$ cat config.mk
export PLATFORM = ihp-sg13g2
export DESIGN_NAME = pdp1_mem_ctrl
export DESIGN_NICKNAME = d
export VERILOG_FILES = /design/src/rtl/pdp1_mem_ctrl.sv
export SDC_FILE = /design/constraint.sdc
export NUM_CORES = 1
export LEC_CHECK = 0
export ABC_AREA = 1
export BUFFER_PORTS_ARGS = -buffer_cell sg13g2_buf_2
export CAP_MARGIN = 40
export CORE_MARGIN = 20
export CORE_UTILIZATION = 55
export CTS_BUF_LIST = sg13g2_buf_4
export CTS_CLUSTER_DIAMETER = 150
export DETAILED_ROUTE_END_ITERATION = 7
export PLACE_DENSITY = 0.95
export SLEW_MARGIN = 5
export SYNTH_ARGS = -nofsm -noshare
export SYNTH_HDL_FRONTEND = slang
export SYNTH_SLANG_ARGS = --single-unit
$ cat constraint.sdc
create_clock -name i_clk -period 1.85 [get_ports i_clk]
set_input_delay 0.2775 -clock i_clk [delete_from_list [all_inputs] [get_ports i_clk]]
set_output_delay 0.2775 -clock i_clk [all_outputs]
set_load 0.01 [all_outputs]
$ cat src/rtl/pdp1_mem_ctrl.sv
// rtl/pdp1_mem_ctrl.sv - CPU-side core memory cycle sequencer (read, write, increment, indirect)
module pdp1_mem_ctrl #(
   parameter int MAX_DEFER = 8
) (
   input  logic        i_clk,
   input  logic        i_rst,
   input  logic        c_req,
   input  logic [0:1]  c_op,
   input  logic [0:11] c_adr,
   input  logic [0:17] c_wdata,
   output logic        c_busy,
   output logic        c_done,
   output logic [0:17] c_rdata,
   output logic [0:11] c_eadr,
   output logic        c_pos,
   output logic        c_err,
   output logic        mm_we,
   output logic [0:11] mm_adr,
   input  logic [0:17] mm_din,
   output logic [0:17] mm_dout
);

   typedef enum logic [2:0] {
      S_IDLE,
      S_RD,
      S_WR,
      S_RMW_RD,
      S_RMW_WR,
      S_IND
   } state_t;

   localparam logic [3:0] DEPTH_LAST = 4'(MAX_DEFER - 1);

   state_t      state_q, state_d;
   logic [0:11] adr_q, adr_d;
   logic [0:17] wdata_q, wdata_d;
   logic [3:0]  depth_q, depth_d;
   logic [0:17] c_rdata_q, c_rdata_d;
   logic [0:11] c_eadr_q, c_eadr_d;
   logic        c_done_q, c_done_d;
   logic        c_pos_q, c_pos_d;
   logic        c_err_q, c_err_d;
   logic        mm_we_q, mm_we_d;
   logic [0:11] mm_adr_q, mm_adr_d;
   logic [0:17] mm_dout_q, mm_dout_d;
   logic [18:0] inc_sum;
   logic [0:17] inc;

   // State and output registers; reset abandons any cycle in flight without a completion pulse
   always_ff @(posedge i_clk) begin
      if (i_rst) begin
         state_q   <= S_IDLE;
         adr_q     <= '0;
         wdata_q   <= '0;
         depth_q   <= '0;
         c_rdata_q <= '0;
         c_eadr_q  <= '0;
         c_done_q  <= 1'b0;
         c_pos_q   <= 1'b0;
         c_err_q   <= 1'b0;
         mm_we_q   <= 1'b0;
         mm_adr_q  <= '0;
         mm_dout_q <= '0;
      end else begin
         state_q   <= state_d;
         adr_q     <= adr_d;
         wdata_q   <= wdata_d;
         depth_q   <= depth_d;
         c_rdata_q <= c_rdata_d;
         c_eadr_q  <= c_eadr_d;
         c_done_q  <= c_done_d;
         c_pos_q   <= c_pos_d;
         c_err_q   <= c_err_d;
         mm_we_q   <= mm_we_d;
         mm_adr_q  <= mm_adr_d;
         mm_dout_q <= mm_dout_d;
      end
   end

   // Next-state logic; memory bus values are derived from the next state so they are registered
   always_comb begin
      state_d   = state_q;
      adr_d     = adr_q;
      wdata_d   = wdata_q;
      depth_d   = depth_q;
      c_rdata_d = c_rdata_q;
      c_eadr_d  = c_eadr_q;
      c_done_d  = 1'b0;
      c_pos_d   = 1'b0;
      c_err_d   = 1'b0;
      // ones-complement increment: carry out of bit 0 wraps back into bit 17
      inc_sum   = {1'b0, mm_din} + 19'd1;
      inc       = inc_sum[17:0] + {17'd0, inc_sum[18]};

      case (state_q)
         S_IDLE: begin
            if (c_req) begin
               adr_d   = c_adr;
               wdata_d = c_wdata;
               depth_d = '0;
               case (c_op)
                  2'b00:   state_d = S_RD;
                  2'b01:   state_d = S_WR;
                  2'b10:   state_d = S_RMW_RD;
                  default: state_d = S_IND;
               endcase
            end
         end
         S_RD: begin
            c_rdata_d = mm_din;
            c_done_d  = 1'b1;
            state_d   = S_IDLE;
         end
         S_WR: begin
            c_done_d = 1'b1;
            state_d  = S_IDLE;
         end
         S_RMW_RD: begin
            state_d = S_RMW_WR;
         end
         S_RMW_WR: begin
            // mm_dout_q still holds the incremented word being written this cycle
            c_rdata_d = mm_dout_q;
            c_pos_d   = ~mm_dout_q[0];
            c_done_d  = 1'b1;
            state_d   = S_IDLE;
         end
         S_IND: begin
            if (!mm_din[5]) begin
               c_eadr_d  = mm_din[6:17];
               c_rdata_d = mm_din;
               c_done_d  = 1'b1;
               state_d   = S_IDLE;
            end else if (depth_q == DEPTH_LAST) begin
               c_eadr_d = mm_din[6:17];
               c_err_d  = 1'b1;
               c_done_d = 1'b1;
               state_d  = S_IDLE;
            end else begin
               adr_d   = mm_din[6:17];
               depth_d = depth_q + 4'd1;
            end
         end
         default: state_d = S_IDLE;
      endcase

      mm_adr_d  = (state_d == S_IDLE) ? 12'd0 : adr_d;
      mm_we_d   = (state_d == S_WR) || (state_d == S_RMW_WR);
      mm_dout_d = (state_d == S_WR)     ? wdata_d :
                  (state_d == S_RMW_WR) ? inc     : 18'd0;
   end

   assign c_busy  = (state_q != S_IDLE);
   assign c_done  = c_done_q;
   assign c_rdata = c_rdata_q;
   assign c_eadr  = c_eadr_q;
   assign c_pos   = c_pos_q;
   assign c_err   = c_err_q;
   assign mm_we   = mm_we_q & ~i_rst;
   assign mm_adr  = mm_adr_q;
   assign mm_dout = mm_dout_q;

endmodule

==> impl_metrics.csv, run 1 <==
group,metric,value,unit
yosys,synth-seq-cells,101,
cts,cts.clk_slew.worst_paths,50,ps
hold_path,hold_path.class,"input port to flop",
floorplanning,die_y,162,um
global_route,antenna_found_initial,0,
global_route,grt.total_usage,9.73,%
timing,relSlewSlack,85.8,%
yosys,yosys_warnings,1,
place,io_buffers,117,
routing,top_layer,"Metal5",
hold_path,min-delay-start,"i_rst",
place,dp_slack,27.1,ps
yosys,netlist_instances,498,
hold_path,hold_depth,2,
cts,cts_tree,"done",
timing,tightest_slew,355,ps
cells_and_area,drive_above_1_share,19.5,%
worst_setup_path,path_class,"flop to flop",
worst_setup_path,worstReg2RegStart,"state_q[1]$_SDFF_PP0_",
power,peakVddDrop,8.37,mV
yosys,synth-compound-area-share,14.6,%
cts,post_cts_resized,0,
yosys,yosysTopAreaCellShare,60.6,%
timing,fin_setup_tns,0,ps
timing,clock_skew,5.24,ps
routing,routed_via_density,5.58,
worst_setup_path,path_buf_inv,3,
timing,maxSlewViolCount,0,
place,place_congestion,0.546,
routing,wl_metal4,1.24,mm
run_status,outcome,"complete, but fails checks",
worst_setup_path,crit_required,2010,ps
cells_and_area,fill_cells,635,
cts,tritoncts.num_buffers,17,
cts,htreeDepth,4,
timing,finalCritPeriodShare,93.4,%
routing,via_count,4208,
routing,ant_nets,0,
yosys,syn_area,8170,um2
timing,fmax,579,MHz
worst_setup_path,r2r_slack,120,ps
cells_and_area,final_cell_mix,"119 x buf_2, 101 x dfrbpq_1, 101 x tiehi",
routing,firstDrtPassIters,5,
worst_setup_path,cp_top_family,"simple AND/OR/NAND/NOR gates",
timing,finalCriticalPeriod,1730,ps
routing,wl_per_cell,24.9,um
cts,post-cts-setup-buffers,0,
global_route,overflow,0,
worst_setup_path,crit_slowest_cell,"dfrbpq_1",
floorplanning,start_util,57.4,%
worst_setup_path,cpMostUsedCell,"nor2_1",
place,place_hpwl,15.5,mm
worst_setup_path,max_stage_delay,190,ps
place,dp_cells,726,
timing,rsz0062_at_grt,"false",
cells_and_area,fin_cells,754,
yosys,avgSynthCellArea,16.4,um2
timing,worst_slack,122,ps
cells_and_area,fin_nets,798,
floorplanning,core,14200,um2
routing,wl_metal2,10.1,mm
routing,drt-total-wl,18.7,mm
cts,hold_buffers,0,
worst_setup_path,startpoint_type,"flop",
hold_path,min_to,"c_pos$_SDFF_PP0_",
timing,hold-worst-slack,151,ps
yosys,synth_xor_area_share,0.178,%
worst_setup_path,cp.arrival,1890,ps
yosys,yosys.area_share.simple,17.8,%
cells_and_area,syn_to_final_growth,26.6,%
routing,drc,0,
floorplanning,dieArea,26200,um2
job,drv_cap,0,
cts,cts.sinks,101,
global_route,grt_pass1_vias,4143,
cts,clkLatencyLatePin,300,ps
worst_setup_path,crit_fanout,8,
yosys,yosysTopAreaCell,"dfrbpq_1",
worst_setup_path,worst-r2r-cell-count,11,
floorplanning,rows,31,
run_status,violations,"fanout limit",
timing,hold_viol,0,
yosys,synthMuxAreaShare,0,%
floorplanning,nWellTaps,0,
worst_setup_path,worst_setup_path_end_kind,"flop",
cts,cts-root-buf,"buf_4",
floorplanning,die_w,162,um
global_route,grt_pass1_wl,28.2,mm
timing,setup_viol,0,
yosys,synth_comb_area_leader,"simple AND/OR/NAND/NOR gates",
cells_and_area,fin_util,72.6,%
cells_and_area,num_antenna_cells,0,
routing,drt_iter0_drc,337,
power,power_leakage,0.300,uW
yosys,yosys-top-cells-area,"dfrbpq_1 61%, a21oi_1 5.9%, nand2_1 5.7%, o21ai_1 5.7%, nor2_1 5.4%",
yosys,ys_seq_area_share,60.6,%
worst_setup_path,path_cells,"inv_1 -> nand2_1 -> nor2_1 -> nand2_1 -> nor2_1 -> inv_1 -> nand3_1 -> and2_1 -> nor2_1 -> buf_1 -> nor2_1",
yosys,synth.distinct_cells,24,
timing,drv_fanout,1,
worst_setup_path,r2r_end,"mm_adr[8]$_SDFF_PP0_",
floorplanning,num_io_pins,118,
global_route,grt_start_max_net_pins,17,
cts,cts_buffer_depth,2,
routing,route.metal3.wl,7.30,mm
cells_and_area,final_common_cell,"buf_2",
power,power.density,416,nW/um2
[worst max path at each step]
stage	startpoint	endpoint	slack [ps]	cells past startpoint
final	state_q[1]$_SDFF_PP0_	mm_adr[8]$_SDFF_PP0_	120	11
after global routing	state_q[1]$_SDFF_PP0_	mm_adr[8]$_SDFF_PP0_	20	11
after CTS	state_q[1]$_SDFF_PP0_	mm_adr[8]$_SDFF_PP0_	190	11
after detailed placement	mm_din[17]	mm_dout[3]$_SDFF_PP0_	30	11
after global placement	mm_din[17]	mm_dout[17]$_SDFF_PP0_	140	11
after floorplan	mm_din[16]	mm_dout[17]$_SDFF_PP0_	410	10
[synthesized netlist by cell type]
cell and number:
and3_1 1, a221oi_1 11, nor4_1 1, o21ai_1 51
a22oi_1 8, inv_2 2, and2_1 2, xnor2_1 1
inv_1 65, nor3_1 8, nor2_1 61, nor2_2 2
dfrbpq_1 101, nand3_1 23, nand2_2 4, buf_4 1
a21oi_1 53, nand2_1 64, buf_1 23, nor2b_1 6
tiehi 1, nand2b_1 4, nor3_2 3, nand4_1 2
[cell type report]
class,count,area (um2),area share (%)
clock inverter,11,59.9,0.579
timing repair buffer,152,1320,12.8
clock buffer,17,247,2.39
multi-input combinational,305,2660,25.8
sequential,101,4950,47.9
inverter,67,368,3.56
tie,101,733,7.09
[registers in the layout, summed over array words and instances, names as in the netlist]
name	cells
c_eadr	12
mm_we_q	1
adr_q	12
c_pos	1
mm_dout	18
wdata_q	18
c_rdata	18
c_err	1
c_done	1
mm_adr	12
depth_q	4
state_q	3
[logic make-up after synthesis]
group                  count (synthesis)
AND/OR/NAND/NOR                      181
AO/OA/AOI/OAI                        123
flip-flops                           101
buffers and inverters                 91
XOR/XNOR                               1
other                                  1
[through the flow]
stage          total power (uW)  cell area (um2)
2_1_floorplan              3330             8890
3_3_place_gp               3470            10000
3_5_place_dp               3490            10000
4_1_cts                    4300            10300
5_1_grt                    4420            10300
6_report                   4300            10300
[layer usage]
layer,vias to the layer above,global-route usage [%]
Metal2,1882,26.2
Metal4,13,0.821
Metal3,196,13.5
Metal5,-,0
Metal1,2117,-
[where the power goes]
group | internal [uW] | switching (uW) | total [uW]
clock | 354 | 485 | 840
combinational | 126 | 225 | 351
sequential | 3080 | 27.5 | 3100
(Power assumes the default switching activity.)
==> run 2: changes to the inputs <==
==> constraint.sdc (replaced) <==
create_clock -name i_clk -period 1.7 [get_ports i_clk]
set_input_delay 0.255 -clock i_clk [delete_from_list [all_inputs] [get_ports i_clk]]
set_output_delay 0.255 -clock i_clk [all_outputs]
set_load 0.01 [all_outputs]
==> run 2 against run 1 <==
The flow still finishes with violations (fanout limit). Combinational power rose by 11%. Count of clock-buffer cells in the layout did not move. Register-to-register slack improved by 40 ps. Largest cell class unchanged.
==> impl_metrics.csv, run 2 (same netlist as run 1, synthesis figures left out) <==
group,metric,value,unit
run_status,outcome,"complete, but fails checks",
run_status,violations,"fanout limit",
routing,route.metal3.wl,7.29,mm
cells_and_area,drive_above_1_share,20.2,%
timing,setup_viol,0,
cts,cts_tree,"done",
floorplanning,dieArea,26200,um2
cells_and_area,fill_cells,624,
timing,fmax,652,MHz
power,power_leakage,0.299,uW
hold_path,hold_depth,2,
routing,top_layer,"Metal5",
worst_setup_path,max_stage_delay,190,ps
cts,cts-root-buf,"buf_4",
routing,via_count,4177,
routing,drc,0,
floorplanning,die_y,162,um
hold_path,min_to,"c_pos$_SDFF_PP0_",
timing,finalCritPeriodShare,90.3,%
timing,maxSlewViolCount,0,
timing,finalCriticalPeriod,1530,ps
floorplanning,start_util,57.4,%
place,placed_area,10100,um2
cells_and_area,final_cell_mix,"123 x buf_2, 101 x dfrbpq_1, 101 x tiehi",
routing,wl_metal2,10.0,mm
routing,drt-total-wl,18.7,mm
worst_setup_path,cpMostUsedCell,"nor2_1",
cells_and_area,num_antenna_cells,0,
power,power.density,448,nW/um2
timing,relSlewSlack,84.1,%
routing,firstDrtPassIters,4,
floorplanning,die_w,162,um
worst_setup_path,cp_top_family,"simple AND/OR/NAND/NOR gates",
cts,clkLatencyLatePin,290,ps
worst_setup_path,crit_required,1860,ps
worst_setup_path,cp.arrival,1690,ps
worst_setup_path,worst-r2r-cell-count,11,
routing,ant_nets,0,
place,io_buffers,117,
worst_setup_path,worst_setup_path_end_kind,"flop",
cells_and_area,multi_input_area,2670,um2
timing,tightest_slew,398,ps
cells_and_area,fin_area,10400,um2
global_route,grt_start_max_net_pins,17,
worst_setup_path,path_class,"flop to flop",
cts,htreeDepth,4,
routing,drt_iter0_drc,256,
global_route,grt_pass1_vias,4167,
cts,cts.clk_slew.worst_paths,50,ps
worst_setup_path,crit_fanout,8,
global_route,grt_pass1_wl,28.8,mm
cts,cts.sinks,101,
timing,worst_slack,165,ps
hold_path,min-delay-start,"i_rst",
cts,cts_buffer_depth,2,
cts,hold_buffers,0,
worst_setup_path,r2r_end,"mm_adr[6]$_SDFF_PP0_",
timing,clock_skew,5.14,ps
worst_setup_path,worstReg2RegStart,"state_q[1]$_SDFF_PP0_",
global_route,grt.total_usage,9.93,%
floorplanning,core,14200,um2
floorplanning,nWellTaps,0,
place,dp_slack,-29.2,ps
cells_and_area,seq_area,4950,um2
floorplanning,num_io_pins,118,
place,place_hpwl,15.4,mm
place,place_congestion,0.549,
worst_setup_path,path_cells,"inv_1 -> nand2_2 -> nor2_1 -> nand2_1 -> nor2_1 -> inv_1 -> nand3_1 -> and2_1 -> nor2_1 -> buf_2 -> nor2_1",
power,peakVddDrop,6.87,mV
hold_path,hold_path.class,"input port to flop",
global_route,antenna_found_initial,0,
global_route,overflow,0,
floorplanning,rows,31,
cells_and_area,final_common_cell,"buf_2",
worst_setup_path,crit_slowest_cell,"dfrbpq_1",
timing,rsz0062_at_grt,"false",
cts,tritoncts.num_buffers,17,
worst_setup_path,startpoint_type,"flop",
routing,routed_via_density,5.49,
cells_and_area,syn_to_final_growth,27.6,%
timing,hold_viol,0,
timing,drv_fanout,1,
job,drv_cap,0,
worst_setup_path,path_buf_inv,3,
routing,wl_metal4,1.38,mm
cells_and_area,fin_nets,805,
worst_setup_path,r2r_slack,170,ps
routing,wl_per_cell,24.6,um
run 2: layout make-up:
| cell class | instances | area share, % |
|---|---|---|
| Sequential cell | 101 | 47.5 |
| Multi-Input combinational cell | 305 | 25.6 |
| Timing Repair Buffer | 159 | 13.4 |
| Tie cell | 101 | 7.04 |
| Inverter | 67 | 3.54 |
| Clock buffer | 17 | 2.37 |
| Clock inverter | 11 | 0.575 |
run 2: routing by layer:
layer	GRT usage (%)	up-vias
Metal1	-	2131
Metal2	26.9	1819
Metal3	13.4	222
Metal4	1.19	5
Metal5	0	-
run 2: report_power, final:
group / internal [uW] / total (uW) / switching, uW
registers: 3350 / 3380 / 29.8
logic: 143 / 390 / 246
clock network: 385 / 895 / 510
total: 3880 / 4660 / 786
run 2: worst reg2reg max path: stages (launching register included):
cell and delay [ps]:
dfrbpq_1 190, inv_1 90, nand2_2 120, nor2_1 130
nand2_1 100, nor2_1 120, inv_1 130, nand3_1 70
and2_1 100, nor2_1 100, buf_2 150, nor2_1 90
run 2: worst max-delay path by stage:
stage	start	to	slack, ps	cells after the start
3_5_place_dp	mm_din[17]	mm_dout[4]$_SDFF_PP0_	-30	11
5_1_grt	state_q[0]$_SDFF_PP0_	mm_dout[13]$_SDFF_PP0_	10	10
3_3_place_gp	mm_din[17]	mm_dout[17]$_SDFF_PP0_	90	11
4_1_cts	state_q[0]$_SDFF_PP0_	mm_dout[13]$_SDFF_PP0_	110	10
2_1_floorplan	mm_din[16]	mm_dout[17]$_SDFF_PP0_	280	10
6_report	state_q[1]$_SDFF_PP0_	mm_adr[6]$_SDFF_PP0_	170	11
run 2: stage by stage:
| stage | util, % | hold slack [ps] | cells | TNS [ps] | power, uW |
|---|---|---|---|---|---|
| 2_1_floorplan | - | 255 | 598 | 0 | 3620 |
| 3_3_place_gp | 71.0 | 266 | 733 | 0 | 3780 |
| 3_5_place_dp | 71.0 | 275 | 733 | -29.2 | 3800 |
| 4_1_cts | 73.2 | 122 | 761 | 0 | 4680 |
| 5_1_grt | 73.2 | 103 | 761 | 0 | 4820 |
| 6_report | 73.2 | 135 | 761 | 0 | 4660 |
run 2: timing repair:
| action | CTS | global route |
|---|---|---|
| setup buffers | 0 | 0 |
| setup endpoints to repair | 0 | 20 |
| gates resized for setup | 0 | 2 |
